==> src/rtl/fir_avg_out_stage.sv <==
// fir_avg_out_stage: divides the 4-tap FIR sum by four with round-half-up,
// discards the warm-up samples, and queues results in a small FWFT FIFO.
module fir_avg_out_stage #(
  parameter int w      = 16,
  parameter int DEPTH  = 4,
  parameter int WARMUP = 4
) (
  input  logic                       clk,
  input  logic                       reset_n,
  input  logic                       clr,
  input  logic signed [w+1:0]        s,
  input  logic                       s_valid,
  output logic signed [w-1:0]        m_data,
  output logic                       m_valid,
  input  logic                       m_ready,
  output logic [$clog2(DEPTH):0]     count,
  output logic                       ovf,
  output logic [7:0]                 drop_cnt
);

  localparam int PW  = $clog2(DEPTH);
  localparam int CW  = PW + 1;
  localparam int WCW = (WARMUP > 1) ? $clog2(WARMUP) : 1;

  localparam logic [WCW-1:0]       WARM_LAST = WCW'((WARMUP > 0) ? WARMUP - 1 : 0);
  localparam logic [CW-1:0]        FULL_CNT  = CW'(DEPTH);
  localparam logic signed [w+1:0]  S_MAX     = (w+2)'((2 ** (w + 1)) - 4);

  typedef enum logic {WARM, RUN} state_t;

  // With no warm-up samples to discard the stage starts straight in RUN.
  localparam state_t INIT_STATE = (WARMUP == 0) ? RUN : WARM;

  state_t               state, state_next;
  logic [WCW-1:0]       warm_cnt, warm_next;
  logic [PW-1:0]        wr_ptr, rd_ptr, rd_next;
  logic [CW-1:0]        count_next;
  logic signed [w-1:0]  mem [DEPTH];
  logic signed [w-1:0]  head_next;
  logic signed [w+1:0]  rounded;
  logic signed [w-1:0]  avg;
  logic                 run, full, pop, push, drop;

  // Round-half-up divide by four: add half an LSB of the result, then shift
  // arithmetically so negative sums round towards +infinity on ties.
  assign rounded = s + $signed((w+2)'(2));
  assign avg     = w'(rounded >>> 2);

  assign run     = (state == RUN);
  assign m_valid = (count != '0);
  assign full    = (count == FULL_CNT);
  assign pop     = m_valid & m_ready;
  assign push    = run & s_valid & (~full | pop);
  assign drop    = run & s_valid & full & ~pop;
  assign rd_next = rd_ptr + PW'(pop);

  // Occupancy and the next FIFO head; the head is registered so m_data never
  // depends combinationally on s, and it holds its last value when empty.
  always_comb begin
    count_next = count;
    head_next  = m_data;
    case ({push, pop})
      2'b10:   count_next = count + 1'b1;
      2'b01:   count_next = count - 1'b1;
      default: count_next = count;
    endcase
    if (count_next != '0) begin
      if (push && (wr_ptr == rd_next)) begin
        head_next = avg;
      end else begin
        head_next = mem[rd_next];
      end
    end
  end

  // Warm-up sequencer: counts discarded samples, the last one moves to RUN.
  always_comb begin
    state_next = state;
    warm_next  = warm_cnt;
    case (state)
      WARM: begin
        if (s_valid) begin
          if (warm_cnt == WARM_LAST) begin
            state_next = RUN;
            warm_next  = '0;
          end else begin
            warm_next = warm_cnt + 1'b1;
          end
        end
      end
      RUN: begin
        state_next = RUN;
      end
      default: begin
        state_next = INIT_STATE;
      end
    endcase
    if (clr) begin
      state_next = INIT_STATE;
      warm_next  = '0;
    end
  end

  // State register for the warm-up sequencer.
  always_ff @(posedge clk or negedge reset_n) begin
    if (!reset_n) begin
      state    <= INIT_STATE;
      warm_cnt <= '0;
    end else begin
      state    <= state_next;
      warm_cnt <= warm_next;
    end
  end

  // FIFO storage; deliberately not cleared by reset or clr.
  always_ff @(posedge clk) begin
    if (push && !clr) begin
      mem[wr_ptr] <= avg;
    end
  end

  // Pointers, occupancy, head register and overflow bookkeeping; clr wins
  // over any push or pop in the same cycle.
  always_ff @(posedge clk or negedge reset_n) begin
    if (!reset_n) begin
      wr_ptr   <= '0;
      rd_ptr   <= '0;
      count    <= '0;
      m_data   <= '0;
      ovf      <= 1'b0;
      drop_cnt <= '0;
    end else if (clr) begin
      wr_ptr   <= '0;
      rd_ptr   <= '0;
      count    <= '0;
      ovf      <= 1'b0;
      drop_cnt <= '0;
    end else begin
      if (push) begin
        wr_ptr <= wr_ptr + 1'b1;
      end
      rd_ptr <= rd_next;
      count  <= count_next;
      m_data <= head_next;
      if (drop) begin
        ovf <= 1'b1;
        if (drop_cnt != 8'hFF) begin
          drop_cnt <= drop_cnt + 1'b1;
        end
      end
    end
  end

  // Sums above 2^(w+1)-4 cannot come from four in-range taps and would wrap.
  s_range_check: assert property (@(posedge clk) disable iff (!reset_n)
                                   s_valid |-> (s <= S_MAX));

endmodule
==> config.mk <==
export PLATFORM = ihp-sg13g2
export DESIGN_NAME = fir_avg_out_stage
export DESIGN_NICKNAME = d
export VERILOG_FILES = /design/src/rtl/fir_avg_out_stage.sv
export SDC_FILE = /design/constraint.sdc
export NUM_CORES = 1
export LEC_CHECK = 0
export BUFFER_PORTS_ARGS = -buffer_cell sg13g2_buf_4
export CAP_MARGIN = 25
export CORE_MARGIN = 30
export CORE_UTILIZATION = 40
export CTS_CLUSTER_SIZE = 6
export DETAILED_ROUTE_END_ITERATION = 10
export PLACE_DENSITY = 0.59
export SETUP_SLACK_MARGIN = 0.15
export SYNTH_ARGS = -nofsm -noshare
export SYNTH_HDL_FRONTEND = slang
export SYNTH_SLANG_ARGS = --single-unit
export TNS_END_PERCENT = 30
==> constraint.sdc <==
create_clock -name clk -period 2.9 [get_ports clk]
set_input_delay 0.58 -clock clk [delete_from_list [all_inputs] [get_ports clk]]
set_output_delay 0.58 -clock clk [all_outputs]
set_load 0.005 [all_outputs]
==> ihp-sg13g2_excerpts/config.mk <==
# From ihp-sg13g2/config.mk (excerpt)
# A value set with ?= is a default, which the design's own settings replace.
export DONT_USE_CELLS += \
sg13g2_lgcp_1 \
sg13g2_sighold \
sg13g2_slgcp_1 \
sg13g2_dfrbp_2
export CORE_MARGIN ?= 17.5
export PLACE_DENSITY ?= 0.65
export MIN_ROUTING_LAYER    ?= Metal2
export MAX_ROUTING_LAYER    ?= Metal5
==> ihp-sg13g2_excerpts/tech.lef <==
# From ihp-sg13g2/lef/sg13g2_tech.lef (excerpt)
LAYER Metal1
  TYPE ROUTING ;
  DIRECTION HORIZONTAL ;
  PITCH 0.42 ;
  WIDTH 0.16 ;
END Metal1
LAYER Metal2
  TYPE ROUTING ;
  DIRECTION VERTICAL ;
  PITCH 0.48 ;
  WIDTH 0.20 ;
END Metal2
LAYER Metal3
  TYPE ROUTING ;
  DIRECTION HORIZONTAL ;
  PITCH 0.42 ;
  WIDTH 0.20 ;
END Metal3
LAYER Metal4
  TYPE ROUTING ;
  DIRECTION VERTICAL ;
  PITCH 0.48 ;
  WIDTH 0.20 ;
END Metal4
LAYER Metal5
  TYPE ROUTING ;
  DIRECTION HORIZONTAL ;
  PITCH 0.42 ;
  WIDTH 0.20 ;
END Metal5
# From ihp-sg13g2/lef/sg13g2_stdcell.lef (excerpt)
SITE CoreSite
  CLASS CORE ;
  SIZE 0.48 BY 3.78 ;
END CoreSite
==> ihp-sg13g2_excerpts/setRC.tcl <==
# From ihp-sg13g2/setRC.tcl (excerpt)
# Resistance in kohm and capacitance in pF, per um of wire. Final timing uses extracted values instead.
set_layer_rc -layer Metal2 -resistance 2.53519E-03 -capacitance 1.69121E-04
set_layer_rc -layer Metal3 -resistance 1.54329E-03 -capacitance 1.82832E-04
set_layer_rc -layer Metal4 -resistance 6.31424E-04 -capacitance 1.66454E-04
set_layer_rc -layer Metal5 -resistance 6.84051E-04 -capacitance 8.57431E-05
set_wire_rc -signal -resistance 2.07259E-03 -capacitance 1.73072E-04
set_wire_rc -clock -resistance 2.48603E-03 -capacitance 1.44812E-04
==> ihp-sg13g2_excerpts/cells.lib <==
/* An excerpt, not the whole library; the values are those that the flow read. Cells: for some kinds
   of gate, the type with the most instances after synthesis of the first run. Some cells of the
   worst setup path after synthesis of the first run are included. Some of that path's arcs have
   their delay table, with only the index points near the path's slews and loads. Of an arc's
   conditions, only those that set its delay on the path are kept. Further tables are examples, with
   their first few index points only. Everything else is left out. */
/* ihp-sg13g2/lib/sg13g2_stdcell_typ_1p20V_25C.lib */
library (sg13g2_stdcell_typ_1p20V_25C) {
  delay_model : table_lookup;
  capacitive_load_unit (1,pf);
  leakage_power_unit : "1pW";
  time_unit : "1ns";
  voltage_unit : "1V";
  input_threshold_pct_fall : 50;
  input_threshold_pct_rise : 50;
  nom_temperature : 25;
  nom_voltage : 1.2;
  output_threshold_pct_fall : 50;
  output_threshold_pct_rise : 50;
  slew_lower_threshold_pct_fall : 20;
  slew_lower_threshold_pct_rise : 20;
  slew_upper_threshold_pct_fall : 80;
  slew_upper_threshold_pct_rise : 80;
  operating_conditions (sg13g2_stdcell_typ_1p20V_25C) {
    process : 1;
    temperature : 25;
    voltage : 1.2;
  }
  lu_table_template (TIMING_DELAY_7x7ds1) {
    variable_1 : input_net_transition;
    variable_2 : total_output_net_capacitance;
  }
  power_lut_template (passive_POWER_7x1ds1) {
    variable_1 : input_transition_time;
  }
  cell (sg13g2_a21oi_1) {
    area : 9.072;
    cell_leakage_power : 114.477;
    pin (Y) {
      direction : "output";
      function : "!((A1*A2)+B1)";
    }
    pin (A1) {
      direction : "input";
      capacitance : 0.00301392;
      rise_capacitance : 0.00298592;
      fall_capacitance : 0.00304192;
    }
    pin (A2) {
      direction : "input";
      capacitance : 0.00304949;
      rise_capacitance : 0.00309582;
      fall_capacitance : 0.00300316;
    }
    pin (B1) {
      direction : "input";
      capacitance : 0.00287829;
      rise_capacitance : 0.0029488;
      fall_capacitance : 0.00280779;
    }
  }
  cell (sg13g2_and3_2) {
    area : 12.7008;
    pin (X) {
      direction : "output";
      function : "(A*B*C)";
      timing () {
        related_pin : "C";
        timing_sense : positive_unate;
        timing_type : combinational;
        cell_rise (TIMING_DELAY_7x7ds1) {
          index_1 ("0.0186, 0.0966, 0.174");
          index_2 ("0.001, 0.0468");
          values ( \
            "0.125011, 0.213921", \
            "0.155033, 0.24422", \
            "0.177916, 0.268346" \
          );
        }
      }
    }
    pin (A) {
      direction : "input";
      capacitance : 0.00255446;
      rise_capacitance : 0.00255073;
      fall_capacitance : 0.00255819;
    }
    pin (B) {
      direction : "input";
      capacitance : 0.00252396;
      rise_capacitance : 0.00257083;
      fall_capacitance : 0.00247709;
    }
    pin (C) {
      direction : "input";
      capacitance : 0.00252784;
      rise_capacitance : 0.00258596;
      fall_capacitance : 0.00246972;
    }
  }
  cell (sg13g2_buf_2) {
    area : 9.072;
    pin (X) {
      direction : "output";
      function : "A";
      timing () {
        related_pin : "A";
        timing_sense : positive_unate;
        timing_type : combinational;
        cell_rise (TIMING_DELAY_7x7ds1) {
          index_1 ("0.0186, 0.0966");
          index_2 ("0.001, 0.0468");
          values ( \
            "0.0560683, 0.126202", \
            "0.0935084, 0.164723" \
          );
        }
      }
    }
    pin (A) {
      direction : "input";
      capacitance : 0.00261926;
      rise_capacitance : 0.002663;
      fall_capacitance : 0.00257552;
    }
  }
  cell (sg13g2_buf_4) {
    area : 14.5152;
    pin (X) {
      direction : "output";
      function : "A";
      timing () {
        related_pin : "A";
        timing_sense : positive_unate;
        timing_type : combinational;
        cell_fall (TIMING_DELAY_7x7ds1) {
          index_1 ("0.0186, 0.0966, 0.174");
          index_2 ("0.001, 0.0936");
          values ( \
            "0.0624446, 0.126646", \
            "0.0998451, 0.165055", \
            "0.124525, 0.191821" \
          );
        }
      }
    }
    pin (A) {
      direction : "input";
      capacitance : 0.00370215;
      rise_capacitance : 0.0038592;
      fall_capacitance : 0.00354511;
    }
  }
  cell (sg13g2_dfrbpq_1) {
    area : 48.9888;
    cell_leakage_power : 510.516;
    pin (Q) {
      direction : "output";
      function : "IQ";
    }
    pin (CLK) {
      direction : "input";
      capacitance : 0.00276968;
      rise_capacitance : 0.00296935;
      fall_capacitance : 0.00253673;
      internal_power () {
        rise_power (passive_POWER_7x1ds1) {
          index_1 ("0.0186, 0.0966");
          values ( \
            "0.0110468, 0.0106605" \
          );
        }
      }
    }
    pin (D) {
      direction : "input";
      capacitance : 0.00141962;
      rise_capacitance : 0.00140953;
      fall_capacitance : 0.00142972;
    }
    pin (RESET_B) {
      direction : "input";
      capacitance : 0.00508666;
      rise_capacitance : 0.00509659;
      fall_capacitance : 0.00507838;
    }
    ff (IQ,IQN) {
      clear : "RESET_B'";
      clocked_on : "CLK";
      next_state : "D";
    }
  }
  cell (sg13g2_nand4_1) {
    area : 10.8864;
    pin (Y) {
      direction : "output";
      function : "!(A*B*C*D)";
      timing () {
        related_pin : "D";
        timing_sense : negative_unate;
        timing_type : combinational;
        cell_fall (TIMING_DELAY_7x7ds1) {
          index_1 ("0.0186, 0.0966");
          index_2 ("0.001, 0.0234");
          values ( \
            "0.0829563, 0.26089", \
            "0.108794, 0.289985" \
          );
        }
      }
    }
    pin (A) {
      direction : "input";
      capacitance : 0.00287103;
      rise_capacitance : 0.00290247;
      fall_capacitance : 0.00283958;
    }
    pin (B) {
      direction : "input";
      capacitance : 0.00301034;
      rise_capacitance : 0.00310698;
      fall_capacitance : 0.00291369;
    }
    pin (C) {
      direction : "input";
      capacitance : 0.00302907;
      rise_capacitance : 0.00313842;
      fall_capacitance : 0.00291972;
    }
    pin (D) {
      direction : "input";
      capacitance : 0.00299934;
      rise_capacitance : 0.00312127;
      fall_capacitance : 0.00287742;
    }
  }
  cell (sg13g2_nor2_1) {
    area : 7.2576;
    cell_leakage_power : 82.9235;
    pin (Y) {
      direction : "output";
      function : "!(A+B)";
      timing () {
        related_pin : "B";
        timing_sense : negative_unate;
        timing_type : combinational;
        cell_rise (TIMING_DELAY_7x7ds1) {
          index_1 ("0.0186, 0.0966");
          index_2 ("0.001, 0.0234");
          values ( \
            "0.0354437, 0.167884", \
            "0.0583183, 0.203188" \
          );
        }
      }
    }
    pin (A) {
      direction : "input";
      capacitance : 0.00304068;
      rise_capacitance : 0.00301218;
      fall_capacitance : 0.00306918;
    }
    pin (B) {
      direction : "input";
      capacitance : 0.00291906;
      rise_capacitance : 0.00299277;
      fall_capacitance : 0.00284534;
    }
  }
  cell (sg13g2_nor2b_1) {
    area : 9.072;
    pin (Y) {
      direction : "output";
      function : "!(A+!B_N)";
      timing () {
        related_pin : "A";
        timing_sense : negative_unate;
        timing_type : combinational;
        cell_rise (TIMING_DELAY_7x7ds1) {
          index_1 ("0.0186, 0.0966");
          index_2 ("0.001, 0.0234, 0.039");
          values ( \
            "0.035322, 0.168088, 0.258256", \
            "0.0582541, 0.20336, 0.293643" \
          );
        }
      }
    }
    pin (A) {
      direction : "input";
      capacitance : 0.00292348;
      rise_capacitance : 0.00299738;
      fall_capacitance : 0.00284958;
    }
    pin (B_N) {
      direction : "input";
      capacitance : 0.00226593;
      rise_capacitance : 0.00229613;
      fall_capacitance : 0.00223574;
    }
  }
  cell (sg13g2_o21ai_1) {
    area : 9.072;
    cell_leakage_power : 126.64;
    pin (Y) {
      direction : "output";
      function : "!((A1+A2)*B1)";
    }
    pin (A1) {
      direction : "input";
      capacitance : 0.00337155;
      rise_capacitance : 0.00346418;
      fall_capacitance : 0.00327892;
    }
    pin (A2) {
      direction : "input";
      capacitance : 0.0033406;
      rise_capacitance : 0.00352754;
      fall_capacitance : 0.00315366;
    }
    pin (B1) {
      direction : "input";
      capacitance : 0.00320963;
      rise_capacitance : 0.00329962;
      fall_capacitance : 0.00311964;
    }
  }
  cell (sg13g2_xor2_1) {
    area : 14.5152;
    pin (X) {
      direction : "output";
      function : "(A^B)";
      timing () {
        related_pin : "B";
        timing_sense : positive_unate;
        timing_type : combinational;
        when : "!A";
        cell_fall (TIMING_DELAY_7x7ds1) {
          index_1 ("0.0966, 0.174");
          index_2 ("0.001, 0.0234");
          values ( \
            "0.112178, 0.174534", \
            "0.133433, 0.197358" \
          );
        }
      }
    }
    pin (A) {
      direction : "input";
      capacitance : 0.00574527;
      rise_capacitance : 0.00581365;
      fall_capacitance : 0.00567688;
    }
    pin (B) {
      direction : "input";
      capacitance : 0.00513561;
      rise_capacitance : 0.00521677;
      fall_capacitance : 0.00505445;
    }
  }
}
The excerpt's cells in the synthesized netlist of the first run

Cells by type:

| cell type        | count | total area (µm²) |
|---|---|---|
| dfrbpq_1         | 99    | 4849.9 |
| a21oi_1          | 79    | 716.7 |
| nor2_1           | 78    | 566.1 |
| o21ai_1          | 55    | 499.0 |
| nor2b_1          | 21    | 190.5 |
| buf_2            | 13    | 117.9 |
| xor2_1           | 12    | 174.2 |
| nand4_1          | 7     | 76.2 |
| buf_4            | 3     | 43.5 |
| and3_2           | 3     | 38.1 |
| other types (26) | 283   | 2944.2 |
| total            | 653   | 10216.3 |

Slew, load and delay along the worst setup path after synthesis of the first run

Ideal clock, no wire load.

Kind: input to register
Input arrival: 0.5800 ns

Arcs:

| cell type | arc    | edge in and out | input transition (ns) | load capacitance (pF) | cell delay (ns) |
|---|---|---|---|---|---|
| buf_4     | A to X | fall to fall    | 0.0000                | 0.0298                | 0.0734 |
| nor2b_1   | A to Y | fall to rise    | 0.0368                | 0.0088                | 0.0876 |
| and3_2    | C to X | rise to rise    | 0.0927                | 0.0027                | 0.1568 |
| buf_2     | A to X | rise to rise    | 0.0343                | 0.0178                | 0.0894 |
| and4_1    | C to X | rise to rise    | 0.0481                | 0.0027                | 0.1526 |
| buf_2     | A to X | rise to rise    | 0.0382                | 0.0174                | 0.0907 |
| nand4_1   | D to Y | rise to fall    | 0.0476                | 0.0050                | 0.1250 |
| xor2_1    | B to X | fall to fall    | 0.1029                | 0.0028                | 0.1191 |
| nor2_1    | B to Y | fall to rise    | 0.0529                | 0.0014                | 0.0480 |

Arrival time: 1.5225 ns
Data required time: 2.7778 ns
Slack: 1.2552 ns

==> results.ini, run 1 <==
[setup_path]
cp-startpoint=m_ready
path_class=input port to flip-flop
endpoint_kind=flip-flop
cp-start-kind=input port
worst_path_largest_cell_delay_ns=0.20
path_delay_family=buffers and inverters
path_max_fanout=8
crit_buf_inv=5
critPathMostFrequentCell=buf_1
timing.rr.start=rd_ptr[1]
critPathSlowestCell=buf_1
required_ns=3.07
arrival_ns=1.96
crit_chain=buf_4 > buf_1 > inv_1 > nor2_2 > buf_1 > buf_1 > nor3_1 > o21ai_1 > nand3_1 > a22oi_1

[routing]
post-route-drc-count=0
wl_um=19010
wl_metal2_um=9276
top_layer=Metal4
metal4WireLength_um=434
drtPass1Iterations=4
drtIter0Drc=337
dr_wl_metal3_um=9301
wl_per_cell_um=23.62
num_vias=4873
via_per_inst=6.053
drtAntennaViolNets=0

[pwr]
peakVddDrop_uv=4815
power_frac_seq_pct=56.4
powerDensity_nw_per_um2=305.6
p_switching_mw=0.6363
p_int_mw=3.056
sw_frac_of_total_pct=17.23
total_leakage_power_nw=886.6
clkPwrFrac_pct=33.8
pwr-share-comb_pct=9.8

[floorplanning]
num_rows=42
fp.dieW_um=219.8
die_area_um2=48320
die_h_um=219.8
nWellTaps=0
io_pins=52
start_util_pct=40.38
core_area_um2=25300

[logic_synthesis]
ys_seq_area_share_pct=47.47
yosysWarnings=1
syn_area_per_cell_um2=15.65
synth_ff_type=dfrbpq_1
syn_area_um2=10220
yosys-top-cells-area=dfrbpq_1 (47%), a21oi_1 (7.0%), nor2_1 (5.5%)
ys_types=36
synth_top_area_share_pct=47.47
synth.largest_area_cell=dfrbpq_1
synth_cells=653
ys_seq_elements=99

[cts]
root_buffer=buf_8
insertion_delay_ns=0.29
htreeDepth=4
cts_setup_buffers=0
cts_tree=done
numCtsBuffers=17
clock_sinks=99
clock_path_buffers=2
hold_buffers=0
clkSlewWorstSetupHoldPaths_ns=0.03
cts_resized=0

[cells_and_area]
layout_commonest_cell=dfrbpq_1
stdcell_area_um2=12090
layout.nets=817
utilization_pct=47.77
mostFrequentLayoutCells=dfrbpq_1 (99), a21oi_1 (79), nor2_1 (78), tiehi (64), buf_1 (60)
fillCellCount=1505
n_antenna_cell=0
drive_above_1_share_pct=10.81
syn2layout_area_growth_pct=18.29

[hold_path]
hold_path.class=flip-flop to flip-flop
hold_start=mem[3][6]

[status]
status=finished, violations left
violations=fanout limit

[sta]
fin_crit_sh_pct=61.90
fin_setup_tns_ns=0
slew_headroom_pct=85.21
clock_skew_ns=0.002213
fmax_mhz=557.1
drv_slew=0
hold_viol_final=0
fin_crit_ns=1.795
finalSetupViolations=0
drv_fanout=1
rsz0062_at_grt=no
worst_pin_slew_ns=0.3709

[global_route]
grt_pass1_wl_um=31020
grt_pass1_vias=4934
track_usage_pct=5.413
grt_max_degree=17
antenna_found_initial=0
overflow=0

[job]
cap_violations=0

[placement]
place.gp.congestion=0.5350
place.port_buffers=50
placed_area_um2=11270
hpwl_um=15470

-- power by group through the flow --
stage / Sequential, mW / Clock [mW] / Combinational (mW)
finish: 2.08 / 1.25 / 0.361
global route: 2.10 / 1.33 / 0.410
CTS: 2.09 / 1.28 / 0.367
detailed placement: 2.10 / 0 / 0.366
global placement: 2.10 / 0 / 0.359
floorplan: 2.08 / 0 / 0.195
-- kinds of logic after synthesis --
kind of cell | count (synthesis) | synth area share, %
buffers and inverters | 98 | 8.223
AOI/OAI and AO/OA | 191 | 19.26
DFF | 99 | 47.47
xor gates and xnor gates | 31 | 4.404
and+or+nand+nor | 225 | 19.15
muxes | 8 | 1.421
other | 1 | 0.07104
-- tightest hold or removal path, delay by kind of cell, from the launching register on --
| kind | cells | cell delay (ns) |
|---|---|---|
| AO/OA/AOI/OAI | 1 | 0.04 |
| flip-flops | 1 | 0.18 |
| AND/OR/NAND/NOR | 1 | 0.04 |
-- registers in the layout (all words and copies together) (netlist names) --
signal	flops
run	1
rd_ptr	2
ovf	1
m_data	16
count	3
drop_cnt	8
mem	64
wr_ptr	2
warm_cnt	2
-- cell usage after synthesis (8+ instances only) --
cell and number:
nor2_1 78, o21ai_1 55, mux2_1 8, nand3_1 18
nor2b_1 21, nor4_1 9, xor2_1 12, inv_1 43
nor3_1 24, nand2_1 33, a221oi_1 27, dfrbpq_1 99
or2_1 8, buf_1 30, a21oi_1 79, a22oi_1 16
xnor2_1 19, a21o_1 9, buf_2 13
-- per-stage QoR --
step	instances	worst slack, ns	hold slack [ns]	power (mW)
final	805	1.105	0.2837	3.693
after CTS	805	1.107	0.2859	3.729
after global placement	775	0.7953	0.2725	2.458
after detailed placement	775	0.7802	0.2775	2.467
after floorplan	716	1.255	0.2632	2.278
after global routing	805	0.9778	0.2975	3.838
-- per-layer routing --
metal | vias up | global-route usage [%]
Metal3 | 108 | 9.580
Metal1 | 2565 | -
Metal4 | 0 | 0.09056
Metal2 | 2200 | 12.21
Metal5 | - | 0
-- final timing paths --
path	endpoint	slack, ns	cells after the start
setup / recovery	m_data[10]	1.10	10
hold / removal	mem[3][6]	0.28	2
setup reg to reg	m_data[2]	1.16	9
hold reg to reg	mem[3][6]	0.28	2
max in group asynchronous	m_data[13]	1.91	3
min in group asynchronous	count[2]	0.49	1
-- area by class of cell --
cell class	count	area, µm²	area share [%]
tie	64	464.5	3.843
sequential	99	4850	40.13
clock inverter	13	70.76	0.5855
timing repair buffer	112	1179	9.758
inverter	45	252.2	2.087
clock buffer	17	749.3	6.200
multi-input combinational	455	4520	37.40
Power figures use the tool's default switching activity.
==> run 2, diff against run 1 <==
==> constraint.sdc (replaced) <==
create_clock -name clk -period 1.85 [get_ports clk]
set_input_delay 0.37 -clock clk [delete_from_list [all_inputs] [get_ports clk]]
set_output_delay 0.37 -clock clk [all_outputs]
set_load 0.005 [all_outputs]
==> run 2 against run 1 <==
Net effect: global-route usage increased by 0.30 points; critical path depth decreased by 1; sequential share of layout area decreased by 0.64 points; power increased by 58%; sequential power increased by 57%; clock skew increased by 0.0086 ns; design area increased by 1.6%; worst setup slack got worse by 0.79 ns; the flow still finishes with violations (fanout limit); non-clock buffer count increased by 25; flip-flop and latch count unchanged; core utilization increased by 0.77 points; die area unchanged.
==> results.ini, run 2 (synthesis results as in run 1) <==
[status]
status=finished, violations left
violations=fanout limit

[cells_and_area]
fillCellCount=1503
mostFrequentLayoutCells=dfrbpq_1 (99), buf_1 (85), a21oi_1 (79), nor2_1 (78), tiehi (64)
n_antenna_cell=0
multi_input_comb_area_um2=4520
utilization_pct=48.54
layout_commonest_cell=dfrbpq_1
stdcell_area_um2=12280
top_register=mem
syn2layout_area_growth_pct=20.21
drive_above_1_share_pct=10.48
seqCellArea_um2=4850
reg_top3=mem: 64 flops, m_data: 16 flops, drop_cnt: 8 flops
largest_register_ffs=64
fin_cells=830
layout.nets=842

[setup_path]
path_max_fanout=8
path_delay_family=compound AO/OA/AOI/OAI gates
cp-start-kind=flip-flop
critPathSlowestCell=dfrbpq_1
path_class=flip-flop to flip-flop
crit_buf_inv=3
r2r_cells=9
reg2reg_to=m_data[3]
worst_path_largest_cell_delay_ns=0.26
required_ns=2.02
r2r_setup_slack_ns=0.32
crit_chain=nor3_2 > buf_8 > inv_4 > nand2_2 > a22oi_1 > a21o_1 > buf_1 > mux2_1 > a21oi_1
endpoint_kind=flip-flop
arrival_ns=1.70
timing.rr.start=count[0]

[cts]
clock_path_buffers=2
clkSlewWorstSetupHoldPaths_ns=0.03
numCtsBuffers=17
hold_buffers=0
cts_tree=done
clock_sinks=99
root_buffer=buf_8
htreeDepth=4
insertion_delay_ns=0.30

[pwr]
powerDensity_nw_per_um2=473.7
power_frac_seq_pct=56.1
p_switching_mw=1.021
clkPwrFrac_pct=34.0
peakVddDrop_uv=7211
pwr-share-comb_pct=9.9
p_total_mw=5.818
p_int_mw=4.796
sw_frac_of_total_pct=17.55
total_leakage_power_nw=874.7

[floorplanning]
nWellTaps=0
core_area_um2=25300
fp.dieW_um=219.8
start_util_pct=40.38
io_pins=52
die_area_um2=48320
die_h_um=219.8
num_rows=42

[routing]
num_vias=5084
wl_um=20070
drtAntennaViolNets=0
drtIter0Drc=262
drtPass1Iterations=4
wl_per_cell_um=24.19
via_per_inst=6.125
post-route-drc-count=0

[sta]
worst_pin_slew_ns=0.3733
fin_setup_tns_ns=0
finalSetupViolations=0
fin_crit_ns=1.533
drv_fanout=1
fin_crit_sh_pct=82.87
slew_headroom_pct=85.11
drv_slew=0
fmax_mhz=652.3
clock_skew_ns=0.01077
rsz0062_at_grt=no
hold_viol_final=0

[global_route]
grt_pass1_wl_um=32260
grt_pass1_vias=5234
overflow=0
grt_max_degree=17
antenna_found_initial=0
track_usage_pct=5.709

[job]
cap_violations=0

[placement]
place_inst=798
place.gp.congestion=0.5514
place.port_buffers=50
hpwl_um=16080
placed_area_um2=11430

[hold_path]
holdPathStages=2
hold_start=clr
min_to=run
hold_path.class=input port to flip-flop

run 2: changes by cell type in the layout (fill, tap and decap cells not counted):
cell | previous run | this run
buf_1 | 60 | 85
buf_2 | 2 | 1
buf_8 | 1 | 2
run 2: layout make-up:
cell class / instances / share of cell area, %
inverter: 45 / 2.053
timing repair buffer: 137 / 11.20
tie: 64 / 3.782
sequential: 99 / 39.49
clock buffer: 17 / 6.101
clock inverter: 13 / 0.5762
multi-input combinational: 455 / 36.80
run 2: worst max path at each step:
stage                   from           to  slack, ns  cells after the start
floorplan            m_ready  drop_cnt[5]       0.42                      9
global placement        s[2]   mem[2][15]       0.20                      8
detailed placement   m_ready    m_data[3]       0.18                      8
CTS                 count[0]    m_data[3]       0.28                      7
global route        count[0]    m_data[2]       0.18                      9
finish              count[0]    m_data[3]       0.32                      9
run 2: timing repair:
item,4_1_cts,5_1_grt
gates resized for setup,0,0
setup buffers,0,2
endpoints found under the setup margin,0,2
run 2: metrics by stage:
stage          hold slack (ns)  setup slack, ns
2_1_floorplan           0.2632           0.4152
3_3_place_gp            0.2723           0.2021
3_5_place_dp            0.2762           0.1787
4_1_cts                 0.2073           0.2802
5_1_grt                 0.1879           0.1774
6_report                0.2228           0.3170
run 2: power by group through the flow:
stage          Clock [mW]  Sequential [mW]  Combinational, mW
4_1_cts              2.02             3.27              0.587
3_3_place_gp            0             3.29              0.576
2_1_floorplan           0             3.26              0.306
5_1_grt              2.11             3.28              0.651
3_5_place_dp            0             3.29              0.583
6_report             1.98             3.26              0.578
run 2: layer usage:
| metal | track usage (%) | part of all wire, % | wire length, µm | vias up |
|---|---|---|---|---|
| Metal5 | 0 | 0.13 | 27 | - |
| Metal4 | 0.1630 | 3.7 | 740 | 2 |
| Metal3 | 10.33 | 50 | 10100 | 141 |
| Metal2 | 12.52 | 46 | 9203 | 2316 |
| Metal1 | - | - | - | 2625 |
run 2: worst register-to-register path: stages, from the launching register on:
cell      delay (ns)
dfrbpq_1        0.26
nor3_2          0.09
buf_8           0.09
inv_4           0.04
nand2_2         0.12
a22oi_1         0.16
a21o_1          0.15
buf_1           0.21
mux2_1          0.22
a21oi_1         0.08
==> run 3, diff against run 2 <==
==> constraint.sdc (replaced) <==
create_clock -name clk -period 1.45 [get_ports clk]
set_input_delay 0.29 -clock clk [delete_from_list [all_inputs] [get_ports clk]]
set_output_delay 0.29 -clock clk [all_outputs]
set_load 0.005 [all_outputs]
==> run 3 against run 2 <==
Net effect: the run still ends with fanout limit unresolved; die area unchanged; worst hold slack got worse by 0.094 ns; clock skew increased by 0.0077 ns; non-clock buffer count increased by 45; core utilization increased by 2.6 points; fmax increased by 22%; critical endpoint is now m_data[5]; highest routed layer is now Metal4.
==> results.ini, run 3 (synthesis results as in run 1) <==
[sta]
drv_slew=0
fin_crit_sh_pct=86.76
fmax_mhz=794.9
finalSetupViolations=0
fin_crit_ns=1.258
worst_pin_slew_ns=0.2507
hold_viol_final=0
slew_headroom_pct=90.00
fin_setup_tns_ns=0
clock_skew_ns=0.01846
rsz0062_at_grt=yes
drv_fanout=1
hold-worst-slack_ns=0.1285

[global_route]
use_metal2_pct=12.97
track_usage_pct=5.759
grtUsagemetal4_pct=0.1992
grtUsagemetal3_pct=10.13
busiest_layer=Metal2
grt_pass1_vias=5293
grt_pass1_wl_um=32660
antenna_found_initial=0
grt_max_degree=17
overflow=0

[setup_path]
crit_end=m_data[5]
endpoint_kind=flip-flop
r2r_cells=8
reg2reg_to=m_data[5]
timing.rr.start=count[2]
worst_path_largest_cell_delay_ns=0.20
path_delay_family=compound AO/OA/AOI/OAI gates
r2r_setup_slack_ns=0.19
cp-startpoint=count[2]
crit_buf_inv=2
path_depth=8
critPathSlowestCell=dfrbpq_2
path_class=flip-flop to flip-flop
path_max_fanout=7
required_ns=1.63
cp-start-kind=flip-flop
crit_chain=nor3_2 > buf_8 > nor2_2 > buf_2 > a221oi_1 > o21ai_1 > mux2_1 > a21oi_1
arrival_ns=1.44

[placement]
place.port_buffers=50
place.gp.congestion=0.5530
hpwl_um=16640

[pwr]
clkPwrFrac_pct=33.7
powerDensity_nw_per_um2=575.5
pwr-share-comb_pct=10.3
sw_frac_of_total_pct=17.63
p_total_mw=7.452
total_leakage_power_nw=851.7
power_frac_seq_pct=56.0
peakVddDrop_uv=8011
p_int_mw=6.137
p_switching_mw=1.314

[floorplanning]
nWellTaps=0
num_rows=42
die_h_um=219.8
start_util_pct=40.38
fp.dieW_um=219.8
die_area_um2=48320
io_pins=52
core_area_um2=25300

[status]
status=finished, violations left
violations=fanout limit

[routing]
num_vias=5113
drtIter0Drc=263
post-route-drc-count=0
via_per_inst=5.843
drtPass1Iterations=4
wl_um=20540
drtAntennaViolNets=0
wl_per_cell_um=23.47

[cts]
root_buffer=buf_8
clock_sinks=99
insertion_delay_ns=0.31
numCtsBuffers=17
cts_tree=done
htreeDepth=4
clock_path_buffers=2
hold_buffers=0
clkSlewWorstSetupHoldPaths_ns=0.03

[cells_and_area]
fillCellCount=1455
syn2layout_area_growth_pct=26.75
layout_commonest_cell=dfrbpq_1
mostFrequentLayoutCells=dfrbpq_1 (93), buf_1 (86), nor2_1 (77), a21oi_1 (75), tiehi (64)
drive_above_1_share_pct=16.80
largest_register_ffs=64
n_antenna_cell=0
top_register=mem
layout.nets=887
reg_top3=mem: 64 flops, m_data: 16 flops, drop_cnt: 8 flops

[hold_path]
holdPathStages=2
hold_path.class=input port to flip-flop

[job]
cap_violations=0

run 3: cell count changes in the layout (fill, tap and decap cells not counted), sizes merged:
cell	delta
buf	+45
run 3: cell type report:
cell class,instances,area [µm²],area share [%]
Inverter,45,259.5,2.004
Multi-Input combinational cell,455,4572,35.31
Sequential cell,99,4861,37.54
Timing Repair Buffer,182,1972,15.23
Tie cell,64,464.5,3.587
Clock inverter,13,70.76,0.5464
Clock buffer,17,749.3,5.787
run 3: worst min path at each step:
stage / start / end / slack (ns)
finish: clr / drop_cnt[1] / 0.13
global route: clr / drop_cnt[1] / 0.09
CTS: clr / drop_cnt[1] / 0.12
detailed placement: mem[3][4] / mem[3][4] / 0.28
global placement: mem[3][1] / mem[3][1] / 0.27
floorplan: mem[3][0] / mem[3][0] / 0.26
run 3: metrics by stage:
step	instance area [µm²]	utilization, %	instances	setup slack (ns)
after floorplan	10700	-	716	0.1196
after global placement	11790	46.60	825	-0.09750
after detailed placement	11790	46.60	825	-0.1147
after CTS	12650	49.99	857	0.1444
after global routing	12950	51.18	875	0.1012
final	12950	51.18	875	0.1920
run 3: what timing repair did:
item	CTS	global route
setup buffers	2	18
setup endpoints to repair	33	70
pin swaps	0	16
resized for setup	7	35
run 3: power by group through the flow:
stage	clock, mW	combinational (mW)	sequential, mW
finish	2.51	0.769	4.17
CTS	2.56	0.766	4.18
global route	2.66	0.860	4.20
floorplan	0	0.391	4.16
global placement	0	0.743	4.20
detailed placement	0	0.760	4.21
run 3: routing by layer:
layer | routed length (µm) | vias to the layer above
Metal1 | - | 2702
Metal2 | 10040 | 2291
Metal3 | 9899 | 120
Metal4 | 594 | 0
Metal5 | 0 | -
run 3: worst reg2reg max path, delay by kind of cell, from the launching register on:
kind                   cells  stage delay, ns
buffers and inverters      2            0.26
AO/OA/AOI/OAI              3            0.34
multiplexers               1            0.13
flip-flops                 1            0.20
AND/OR/NAND/NOR            2            0.21
